--- config.mk ---
export PLATFORM = asap7
export DESIGN_NAME = shift_seq_ctrl
export DESIGN_NICKNAME = d
export VERILOG_FILES = /design/src/rtl/shift_seq_ctrl.sv
export SDC_FILE = /design/constraint.sdc
export NUM_CORES = 1
export LEC_CHECK = 0
export ABC_AREA = 0
export BUFFER_PORTS_ARGS = -buffer_cell BUFx2_ASAP7_75t_R
export CAP_MARGIN = 40
export CORE_MARGIN = 1
export CORE_UTILIZATION = 30
export CORNER = TC
export CTS_CLUSTER_DIAMETER = 10
export CTS_CLUSTER_SIZE = 20
export DETAILED_ROUTE_END_ITERATION = 6
export MAX_ROUTING_LAYER = M5
export SLEW_MARGIN = 10
export SYNTH_ARGS = -nofsm -noshare
export SYNTH_HDL_FRONTEND = slang
export SYNTH_SLANG_ARGS = --single-unit
--- constraint.sdc ---
# times in ps, capacitances in fF
create_clock -name clk -period 310 [get_ports clk]
set_input_delay 46.5 -clock clk [delete_from_list [all_inputs] [get_ports clk]]
set_output_delay 46.5 -clock clk [all_outputs]
set_load 1 [all_outputs]
--- src/rtl/shift_seq_ctrl.sv ---
// ============================================================================
// Module   : shift_seq_ctrl
// Brief    : Arms on a sync_state rising edge, waits cfg_delay+1 cycles, then
//            drives a burst of sh_en cycles with an index, pulses done, and
//            waits in holdoff for sync_state to return low.
// Revision : 1.0 - initial release
// ============================================================================
`default_nettype none

module shift_seq_ctrl #(
  parameter int CNT_W   = 8,
  parameter int TIMEOUT = 16
) (
  input  logic             clk,
  input  logic             rst_n,
  input  logic             enable,
  input  logic             sync_state,
  input  logic [CNT_W-1:0] cfg_delay,
  input  logic [CNT_W-1:0] cfg_len,
  output logic             sh_en,
  output logic [CNT_W-1:0] bit_idx,
  output logic             busy,
  output logic             done,
  output logic             err_timeout,
  output logic             aborted
);

  localparam int TO_W = $clog2(TIMEOUT + 1);

  localparam logic [2:0] c_idle    = 3'd0;
  localparam logic [2:0] c_delay   = 3'd1;
  localparam logic [2:0] c_shift   = 3'd2;
  localparam logic [2:0] c_done    = 3'd3;
  localparam logic [2:0] c_holdoff = 3'd4;

  logic [2:0]       r_state;
  logic             r_sync_prev;
  logic             r_wait_low;
  logic [CNT_W-1:0] r_dly_cnt;
  logic [CNT_W-1:0] r_len;
  logic [TO_W-1:0]  r_to_cnt;
  logic             r_sh_en;
  logic [CNT_W-1:0] r_bit_idx;
  logic             r_done;
  logic             r_aborted;
  logic             r_err;

  logic             w_start;
  logic             w_last;
  logic [CNT_W-1:0] w_len_eff;

  // r_wait_low blocks a start until sync_state has been seen low after reset,
  // so a level already high at reset release is not mistaken for an edge.
  assign w_start   = (r_state == c_idle) && sync_state && !r_sync_prev
                     && enable && !r_wait_low;
  assign w_len_eff = (cfg_len == '0) ? CNT_W'(1) : cfg_len;
  assign w_last    = (r_bit_idx == (r_len - CNT_W'(1)));

  always_ff @(posedge clk or negedge rst_n) begin
    if (!rst_n) begin
      r_state     <= c_idle;
      r_sync_prev <= 1'b0;
      r_wait_low  <= 1'b1;
      r_dly_cnt   <= '0;
      r_len       <= '0;
      r_to_cnt    <= '0;
      r_sh_en     <= 1'b0;
      r_bit_idx   <= '0;
      r_done      <= 1'b0;
      r_aborted   <= 1'b0;
      r_err       <= 1'b0;
    end else begin
      r_sync_prev <= sync_state;
      if (!sync_state) r_wait_low <= 1'b0;
      r_done    <= 1'b0;
      r_aborted <= 1'b0;

      case (r_state)
        c_idle: begin
          if (w_start) begin
            r_state   <= c_delay;
            r_dly_cnt <= cfg_delay;
            r_len     <= w_len_eff;
          end
        end

        c_delay: begin
          if (!enable) begin
            r_state   <= c_holdoff;
            r_aborted <= 1'b1;
            r_to_cnt  <= '0;
          end else if (r_dly_cnt == '0) begin
            r_state   <= c_shift;
            r_sh_en   <= 1'b1;
            r_bit_idx <= '0;
          end else begin
            r_dly_cnt <= r_dly_cnt - CNT_W'(1);
          end
        end

        c_shift: begin
          if (!enable) begin
            r_state   <= c_holdoff;
            r_sh_en   <= 1'b0;
            r_aborted <= 1'b1;
            r_to_cnt  <= '0;
          end else if (w_last) begin
            r_state <= c_done;
            r_sh_en <= 1'b0;
            r_done  <= 1'b1;
          end else begin
            r_bit_idx <= r_bit_idx + CNT_W'(1);
          end
        end

        c_done: begin
          r_state  <= c_holdoff;
          r_to_cnt <= '0;
        end

        c_holdoff: begin
          if (!sync_state) begin
            r_state <= c_idle;
          end else if (r_to_cnt == TO_W'(TIMEOUT - 1)) begin
            r_state <= c_idle;
            r_err   <= 1'b1;
          end else begin
            r_to_cnt <= r_to_cnt + TO_W'(1);
          end
        end

        default: begin
          r_state <= c_idle;
          r_sh_en <= 1'b0;
        end
      endcase
    end
  end

  assign sh_en       = r_sh_en;
  assign bit_idx     = r_bit_idx;
  assign busy        = (r_state != c_idle);
  assign done        = r_done;
  assign aborted     = r_aborted;
  assign err_timeout = r_err;

endmodule

`default_nettype wire

==> flow_summary_export.csv, run 1 <==
group,metric,value,unit
setup_path,criticalPathCategory,"reg -> reg",
global_routing,grt_usage,0.06709,
timing,clock.fmax,3154,MHz
timing,min_period,317.0,ps
setup_path,crit_path_max_fanout,5,
timing,final-setup-viol-count,7,
routing,wl_per_cell,1.611,um
finish,fin_area,42.76,sq um
logic_synthesis,yosys_most_used_dff,"DFFASRHQNx1",
flow_run,cap_violations,0,
min_path,holdPathEnd,"r_dly_cnt[4]",
setup_path,worstPathArrival,354,ps
routing,dr_total_vias,2478,
clocking,clock_latency,57,ps
placed_design,place_congestion,0.5515,
die,rows,39,
setup_path,rrSetupSlack,-7,ps
timing,slew_violations,0,
timing,worst_slew_margin_rel,0.4478,
routing,wl_m3,328,um
finish,multi_input_area,17.55,sq um
clocking,ctsRootBufferMaster,"BUFx2",
min_path,hp-class,"in -> reg",
die,ioPinCount,33,
finish,drive_gt1_frac,0.3724,
logic_synthesis,synth_largest_area_cell,"DFFASRHQNx1",
setup_path,r2r_start,"r_len[1]",
clocking,cts_buffers,5,
timing,fin_skew,6.086,ps
routing,drc,0,
routing,drt-m2-wl,274,um
logic_synthesis,ys_seq_area_frac,0.4242,
min_path,worstHoldPathCells,3,
logic_synthesis,async_flop_share,1.000,
power_and_ir_drop,p_leak,0.03127,uW
placed_design,port_buffers,32,
timing,worst_slew_pin_slew,176.7,ps
setup_path,critPathRequiredTime,347,ps
min_path,hold_start,"cfg_delay[4]",
finish,nFillCells,567,
setup_path,crit_path_end_kind,"register",
die,coreArea,111.5,sq um
global_routing,grt_max_degree,39,
routing,avgViaCountPerCell,6.029,
die,die-area,159.7,sq um
timing,min_period_over_period,1.023,
power_and_ir_drop,power.density,16760,nW/um^2
logic_synthesis,ys_ff_latch,38,
finish,fin_nets,352,
logic_synthesis,syn_area,33.96,sq um
logic_synthesis,synth.area.top_cells,"DFFASRHQNx1 42%, OAI21x1 5.2%, XNOR2x2 4.7%, AO21x1 4.6%, AOI21x1 3.4%",
logic_synthesis,ys_warn_count,1,
timing,setup_tns,-32.67,ps
setup_path,worstReg2RegEnd,"bit_idx[7]",
routing,wl_m4,39,um
setup_path,worstSetupStartpointType,"register",
logic_synthesis,yosysUniqueCellTypes,39,
logic_synthesis,yosysMostFrequentCell,"DFFASRHQNx1",
setup_path,reg2regPathDepth,8,
routing,first_iter_violations,26,
finish,antenna_cells,0,
die,dieHeight,12.64,um
clocking,cts_tree,"done",
clocking,cts_sinks,38,
routing,antenna_left,0,
timing,timing_hold_violations_final,0,
global_routing,grt.overflow.total,0,
logic_synthesis,syn_inst,234,
die,initial_core_util,0.3047,
clocking,clkTransAtPathRegs,39,ps
timing,post-route-worst-setup-slack,-7.022,ps
clocking,clock_path_buffers,2,
finish,syn_to_final_growth,25.93,%
die,fp.dieW,12.64,um
finish,register_area,14.41,sq um
global_routing,grt_pass1_wl,1.088,mm
placed_design,dp_hpwl,507.5,um
routing,routed_wl,662,um
clocking,htree_levels,2,
finish,post-route-util,0.3837,
run_status,outcome,"finished with violations",
logic_synthesis,yosys.area.top_type_share,0.4242,
timing,rsz0062_at_grt,"yes",
power_and_ir_drop,vdd_drop_max,4.305,mV
logic_synthesis,syn-mean-instance-area,0.1451,sq um
run_status,violations,"setup timing",
routing,dr.pass1.iters,2,
global_routing,grt_pass1_vias,2343,
placed_design,placedInstanceArea,41.26,sq um
logic_synthesis,netlist_top_cells_count,"38 x DFFASRHQNx1, 26 x INVx1, 18 x AO21x1",
==> stage by stage <==
| step | instances | total power [uW] | setup WS, ps | hold WS (ps) |
|---|---|---|---|---|
| 2_1_floorplan | 271 | 552.7 | -4.415 | 19.83 |
| 3_3_place_gp | 394 | 625.3 | -6.727 | 54.91 |
| 3_5_place_dp | 394 | 628.9 | -10.77 | 55.20 |
| 4_1_cts | 406 | 712.4 | -6.594 | 1.460 |
| 5_1_grt | 411 | 746.8 | -16.20 | 0.04330 |
| 6_report | 411 | 716.6 | -7.022 | 2.934 |
==> final cells by class <==
type | count | share of cell area
inverter | 27 | 0.02830
tap | 78 | 0.05319
sequential | 38 | 0.3369
timing repair buffer | 63 | 0.1180
clock buffer | 5 | 0.008524
multi-input combinational | 159 | 0.4105
tie | 38 | 0.03887
clock inverter | 3 | 0.005796
==> sequential cells by signal, indices dropped and copies added (netlist names) <==
name         cells
sh_en            1
done             1
r_len            8
r_wait_low       1
r_dly_cnt        8
bit_idx          8
err_timeout      1
aborted          1
r_sync_prev      1
r_state          3
r_to_cnt         5
==> report_power, final <==
| part | internal [uW] | switching, uW | total, uW |
|---|---|---|---|
| sequential | 189 | 53.8 | 242 |
| combinational | 207 | 191 | 398 |
| clock | 21.3 | 54.8 | 76.1 |
==> kinds of logic after synthesis <==
kind of cell               count (synthesis)  synth area share
AOI/OAI and AO/OA                         70            0.2344
xor gates and xnor gates                  14           0.06655
adders and majority gates                  1          0.003864
buffers and inverters                     37           0.06483
DFF                                       38            0.4242
other                                      1          0.001288
and+or+nand+nor                           73            0.2048
==> worst max-delay path: stages, from the launching register on <==
cell         delay, ps
DFFASRHQNx1         79
AND4x2              48
XNOR2x2             39
OAI21x1              9
AOI211x1            17
BUFx3               28
AO31x2              23
OR4x2               47
OAI21x1              9
==> timing repair <==
action | 4_1_cts | 5_1_grt
pin swaps | 7 | 8
hold endpoints to repair | 2 | 2
hold buffers | 2 | 2
gates cloned | 1 | 0
setup endpoints to repair | 8 | 9
setup buffers | 1 | 3
resized for setup | 0 | 1
==> cell usage in the layout, fill, tap and decap left out, types with 3 or more instances in the layout <==
master,Yosys,final
AOI21x1,10,10
NAND2x1,9,9
NOR2x1,10,10
AO22x1,4,4
DFFASRHQNx1,38,38
OR4x2,4,4
BUFx2,5,41
OR3x1,11,11
OR2x2,5,5
AND3x1,13,13
OAI22x1,5,5
OR4x1,4,4
AND4x1,4,3
OA21x2,7,7
XOR2x2,3,3
AO21x1,18,18
TIEHIx1,1,38
OA211x2,5,5
BUFx3,1,26
XNOR2x2,10,10
AND2x2,8,8
OAI21x1,15,15
INVx1,26,25
==> layer usage <==
| metal | track usage | share of wire | up-vias |
|---|---|---|---|
| M4 | 0.01505 | 0.059 | 27 |
| M1 | - | - | 971 |
| M6 | - | 0 | 0 |
| M5 | 0.01682 | 0.030 | 0 |
| M2 | 0.1146 | 0.41 | 1370 |
| M3 | 0.1047 | 0.50 | 110 |
| M7 | - | 0 | - |
==> worst max path at each step <==
| stage | startpoint | endpoint | slack, ps | cells past startpoint |
|---|---|---|---|---|
| finish | r_len[1] | bit_idx[7] | -7 | 8 |
| global route | r_len[1] | bit_idx[7] | -16 | 8 |
| CTS | bit_idx[1] | bit_idx[6] | -7 | 7 |
| detailed placement | r_len[1] | bit_idx[1] | -11 | 7 |
| global placement | r_len[1] | bit_idx[1] | -7 | 7 |
| floorplan | bit_idx[1] | bit_idx[7] | -4 | 8 |
Power figures use the tool's default switching activity.
==> run 2: changes to the inputs <==
--- a/config.mk
+++ b/config.mk
@@ -5,7 +5,7 @@
 export SDC_FILE = /design/constraint.sdc
 export NUM_CORES = 1
 export LEC_CHECK = 0
-export ABC_AREA = 0
+export ABC_AREA = 1
 export BUFFER_PORTS_ARGS = -buffer_cell BUFx2_ASAP7_75t_R
 export CAP_MARGIN = 40
 export CORE_MARGIN = 1
==> flow_summary_export.csv, run 2 <==
group,metric,value,unit
logic_synthesis,yosys.area.top_type_share,0.3594,
finish,multi_input_area,22.86,sq um
clocking,cts_sinks,38,
routing,routed_wl,772,um
logic_synthesis,syn_area,40.08,sq um
logic_synthesis,syn_inst,313,
global_routing,grt.overflow.total,0,
setup_path,path_cells,"NAND3x2 -> NOR3x1 -> NOR2x1 -> NOR3x1 -> NOR2x1 -> NOR2x1 -> NAND3x1 -> BUFx6f -> AOI21x1 -> NOR2x1",
min_path,worstHoldPathCells,2,
finish,register_area,14.41,sq um
finish,drive_gt1_frac,0.3202,
timing,worst_slew_pin_slew,142.7,ps
logic_synthesis,yosys_most_used_dff,"DFFASRHQNx1",
routing,drc,0,
setup_path,worstReg2RegEnd,"bit_idx[5]",
setup_path,worstPathArrival,359,ps
global_routing,grt_pass1_wl,1.286,mm
setup_path,cp_slowest_cell,"DFFASRHQNx1",
setup_path,criticalPathCategory,"reg -> reg",
timing,post-route-worst-setup-slack,-10.35,ps
global_routing,grt_usage,0.07056,
routing,first_iter_violations,75,
timing,min_period,320.4,ps
die,fp.dieW,13.56,um
finish,final_common_cell,"INVx1",
setup_path,crit_path_max_fanout,8,
timing,fin_skew,3.951,ps
logic_synthesis,yosysUniqueCellTypes,32,
die,ioPinCount,33,
setup_path,max_stage_delay,82,ps
timing,setup_tns,-82.39,ps
timing,clock.fmax,3122,MHz
routing,wl_m4,36,um
flow_run,cap_violations,0,
die,initial_core_util,0.3073,
placed_design,place_congestion,0.5521,
finish,syn_to_final_growth,28.27,%
clocking,cts_tree,"done",
placed_design,port_buffers,32,
routing,drt-m2-wl,327,um
routing,wl_per_cell,1.499,um
timing,final-setup-viol-count,10,
logic_synthesis,synth.area.top_cells,"DFFASRHQNx1 36%, NOR2x1 10%, NAND2x1 6.5%, AO21x1 5.2%, INVx1 5.2%",
finish,fin_cells,515,
finish,fin_nets,451,
global_routing,grt_pass1_vias,2829,
logic_synthesis,ys_seq_area_frac,0.3594,
die,dieHeight,13.56,um
logic_synthesis,netlist_top_cells_count,"48 x INVx1, 46 x NOR2x1, 38 x DFFASRHQNx1",
setup_path,startpoint,"r_len[1]",
clocking,htree_levels,2,
routing,antenna_left,0,
placed_design,dp_hpwl,627.2,um
logic_synthesis,syn-mean-instance-area,0.1281,sq um
global_routing,grt_max_degree,31,
setup_path,critPathRequiredTime,348,ps
logic_synthesis,ys_warn_count,1,
setup_path,worstSetupStartpointType,"register",
routing,wl_m3,389,um
die,die-area,183.8,sq um
power_and_ir_drop,vdd_drop_max,4.712,mV
clocking,cts_buffers,5,
logic_synthesis,async_flop_share,1.000,
clocking,clock_path_buffers,2,
min_path,hp-class,"in -> reg",
logic_synthesis,ys_ff_latch,38,
timing,slew_violations,0,
power_and_ir_drop,power.density,22660,nW/um^2
run_status,violations,"setup timing",
setup_path,crit_path_end_kind,"register",
run_status,outcome,"finished with violations",
min_path,holdPathEnd,"r_len[7]",
routing,dr.pass1.iters,3,
min_path,hold_start,"cfg_len[7]",
die,rows,42,
timing,worst_slew_margin_rel,0.5540,
logic_synthesis,yosysMostFrequentCell,"INVx1",
timing,rsz0062_at_grt,"yes",
finish,antenna_cells,0,
routing,dr_total_vias,2912,
setup_path,rrSetupSlack,-10,ps
finish,nFillCells,689,
setup_path,cp_common_cell,"NOR2x1",
timing,fin_hold_ws,11.02,ps
timing,timing_hold_violations_final,0,
placed_design,place_inst,500,
routing,avgViaCountPerCell,5.654,
die,coreArea,130.4,sq um
clocking,ctsRootBufferMaster,"BUFx4",
setup_path,reg2regPathDepth,10,
power_and_ir_drop,p_leak,0.03680,uW
clocking,clock_latency,56,ps
logic_synthesis,synth_largest_area_cell,"DFFASRHQNx1",
clocking,clkTransAtPathRegs,22,ps
finish,final_cell_mix,"48 x INVx1, 47 x BUFx3, 46 x NOR2x1",
setup_path,r2r_start,"r_len[1]",
timing,min_period_over_period,1.033,
[run 2: cell count changes in the layout (fill, tap and decap cells not counted), moves of 8 or more]
cell     before  now
OA21x2        7   15
INVx1        25   48
NAND2x1       9   29
NOR2x1       10   46
NAND3x1       0   12
BUFx3        26   47
OR3x1        11    2
BUFx2        41   33
[run 2: routing by layer]
metal  GRT usage  vias to the layer above  part of all wire
M1             -                     1196                 -
M2        0.1272                     1596              0.42
M3        0.1126                      100              0.50
M4       0.01104                       20             0.047
M5       0.01062                        0             0.025
M6             -                        0                 0
M7             -                        -                 0
[run 2: stage by stage]
stage | worst slack, ps | instance area [sq um] | utilization | power [uW]
detailed placement | -10.07 | 49.81 | 0.3818 | 1055
CTS | -12.00 | 50.88 | 0.3901 | 1161
global route | -22.70 | 51.41 | 0.3941 | 1222
finish | -10.35 | 51.41 | 0.3941 | 1165
global placement | -5.982 | 49.81 | 0.3818 | 1047
floorplan | -26.98 | 41.83 | - | 871.7
[run 2: cell type report]
cell class | count | area share
inverters | 49 | 0.04197
flip-flops and latches | 38 | 0.2802
tie cells | 38 | 0.03233
clock buffers | 7 | 0.01787
well taps | 84 | 0.04765
multi-input cells | 216 | 0.4447
repair buffers | 83 | 0.1353
[run 2: kinds of logic after synthesis]
family | share of synthesized area
other | 0.001091
buffers and inverters | 0.07057
xor gates and xnor gates | 0.03638
AOI/OAI and AO/OA | 0.1895
and+or+nand+nor | 0.3430
DFF | 0.3594
[run 2: worst max path at each step]
stage / to
after floorplan: bit_idx[0]
after global placement: sh_en
after detailed placement: bit_idx[5]
after CTS: bit_idx[5]
after global routing: bit_idx[1]
final: bit_idx[5]
[run 2: worst max-delay path: cells and delay by family (launching register included)]
family	cells	cell delay [ps]
simple gates	8	181
buf+inv	1	25
compound gates	1	12
flops	1	82
[run 2: where the power goes]
group / switching [uW] / leakage (uW) / total (uW) / internal [uW]
clock: 46.8 / 0.00121 / 103 / 56.2
sequential: 57.5 / 0.00643 / 280 / 222
combinational: 412 / 0.0292 / 782 / 370
total: 517 / 0.0368 / 1170 / 648
[run 2: what timing repair did]
action	4_1_cts	5_1_grt
endpoints found under the setup margin	10	17
pin swaps	16	8
gates cloned	0	1
setup buffers	1	5
hold buffers	1	0
endpoints found under the hold margin	1	0
resized for setup	0	1
==> run 3: changes to the inputs <==
--- a/config.mk
+++ b/config.mk
@@ -15,6 +15,7 @@
 export CTS_CLUSTER_SIZE = 20
 export DETAILED_ROUTE_END_ITERATION = 6
 export MAX_ROUTING_LAYER = M5
+export PLACE_DENSITY = 0.47
 export SLEW_MARGIN = 10
 export SYNTH_ARGS = -nofsm -noshare
 export SYNTH_HDL_FRONTEND = slang
==> flow_summary_export.csv, run 3 (same netlist as run 2, synthesis figures left out) <==
group,metric,value,unit
finish,post-route-util,0.3985,
finish,syn_to_final_growth,29.68,%
global_routing,grt_pass1_wl,1.304,mm
placed_design,port_buffers,32,
power_and_ir_drop,vdd_drop_max,4.472,mV
finish,final_common_cell,"BUFx3",
global_routing,grt_usage,0.07455,
setup_path,critPathTopFamily,"simple AND/OR/NAND/NOR gates",
power_and_ir_drop,power,1171,uW
routing,drc,0,
routing,wl_m3,391,um
finish,final_cell_mix,"50 x BUFx3, 48 x INVx1, 46 x NOR2x1",
run_status,outcome,"finished with violations",
clocking,cts_buffers,5,
placed_design,dp_hpwl,637.6,um
finish,nFillCells,686,
timing,min_period_over_period,1.035,
finish,antenna_cells,0,
global_routing,grt_pass1_vias,2759,
clocking,htree_levels,2,
die,fp.dieW,13.56,um
setup_path,worstSetupStartpointType,"register",
timing,worst_slew_pin_slew,147.8,ps
routing,dr_total_vias,2900,
clocking,clock_path_buffers,2,
routing,dr.pass1.iters,2,
setup_path,crit_path_end_kind,"register",
timing,min_period,320.9,ps
setup_path,critPathRequiredTime,351,ps
clocking,clkTransAtPathRegs,23,ps
clocking,ctsRootBufferMaster,"BUFx4",
die,rows,42,
global_routing,grt_max_degree,31,
timing,slew_violations,0,
finish,drive_gt1_frac,0.3379,
routing,first_iter_violations,30,
clocking,cts_sinks,38,
setup_path,cp_slowest_cell,"DFFASRHQNx1",
die,ioPinCount,33,
die,initial_core_util,0.3073,
clocking,cts_tree,"done",
routing,wl_per_cell,1.563,um
setup_path,max_stage_delay,83,ps
power_and_ir_drop,power.density,22520,nW/um^2
timing,final-setup-viol-count,10,
routing,drt-m2-wl,354,um
timing,clock.fmax,3116,MHz
die,die-area,183.8,sq um
flow_run,cap_violations,0,
run_status,violations,"setup timing",
setup_path,path_cells,"NAND3x2 -> NOR3x1 -> BUFx3 -> OAI21x1 -> OAI21x1 -> NOR2x1 -> NAND3x1 -> OAI21x1 -> BUFx6f -> NOR2x1 -> NOR2x1",
timing,worst_slew_margin_rel,0.5381,
placed_design,place_congestion,0.5395,
setup_path,rrSetupSlack,-11,ps
routing,antenna_left,0,
setup_path,worstPathArrival,362,ps
power_and_ir_drop,p_leak,0.03737,uW
die,dieHeight,13.56,um
global_routing,grt.overflow.total,0,
routing,routed_wl,811,um
finish,register_area,14.41,sq um
timing,timing_hold_violations_final,0,
finish,fin_nets,455,
routing,wl_m4,41,um
clocking,clock_latency,57,ps
finish,multi_input_area,23.27,sq um
timing,fin_skew,2.620,ps
routing,avgViaCountPerCell,5.588,
min_path,hp-class,"in -> reg",
setup_path,cp_num_buf_inv,2,
timing,rsz0062_at_grt,"yes",
timing,post-route-worst-setup-slack,-10.94,ps
die,coreArea,130.4,sq um
setup_path,crit_path_max_fanout,8,
setup_path,criticalPathCategory,"reg -> reg",
-- run 3: what timing repair did --
| action | CTS | global route |
|---|---|---|
| cloned | 0 | 1 |
| endpoints found under the hold margin | 1 | 0 |
| setup endpoints to repair | 10 | 18 |
| resized for setup | 0 | 6 |
| setup buffers | 1 | 5 |
| hold buffers | 1 | 0 |
| pin swaps | 8 | 11 |
-- run 3: area by class of cell --
cell class,instances,area share
Tap cell,84,0.04712
Tie cell,38,0.03198
Inverter,49,0.04151
Clock buffer,6,0.01122
Timing Repair Buffer,87,0.1417
Sequential cell,38,0.2771
Multi-Input combinational cell,216,0.4477
Clock inverter,1,0.001683
-- run 3: metal layers --
| metal | up-vias | global-route usage | share of wire |
|---|---|---|---|
| M7 | - | - | 0 |
| M1 | 1203 | - | - |
| M3 | 77 | 0.1116 | 0.48 |
| M2 | 1596 | 0.1315 | 0.44 |
| M6 | 0 | - | 0 |
| M4 | 24 | 0.02076 | 0.051 |
| M5 | 0 | 0.01524 | 0.030 |
-- run 3: final timing paths --
kind / cells past startpoint / from / end
max reg2reg: 11 / r_len[1] / bit_idx[1]
min: 2 / sync_state / r_sync_prev
min in group asynchronous: 1 / rst_n / r_state[1]
max: 11 / r_len[1] / bit_idx[1]
min reg2reg: 1 / r_wait_low / r_wait_low
max in group asynchronous: 2 / rst_n / bit_idx[0]
-- run 3: power breakdown --
part	internal, uW	switching (uW)
registers	222	62.7
logic	384	418
clock network	34.0	50.3
total	640	531
-- run 3: metrics by stage --
stage / cells / TNS [ps] / cell area (sq um) / hold WS, ps / setup WS (ps)
after detailed placement: 504 / -109.3 / 50.21 / 56.47 / -12.45
after global routing: 519 / -226.7 / 51.98 / 4.751 / -22.75
after floorplan: 350 / -283.9 / 41.83 / 19.83 / -26.98
after CTS: 513 / -108.2 / 51.04 / 6.726 / -12.63
after global placement: 504 / -56.97 / 50.21 / 56.28 / -6.802
final: 519 / -91.23 / 51.98 / 8.634 / -10.94
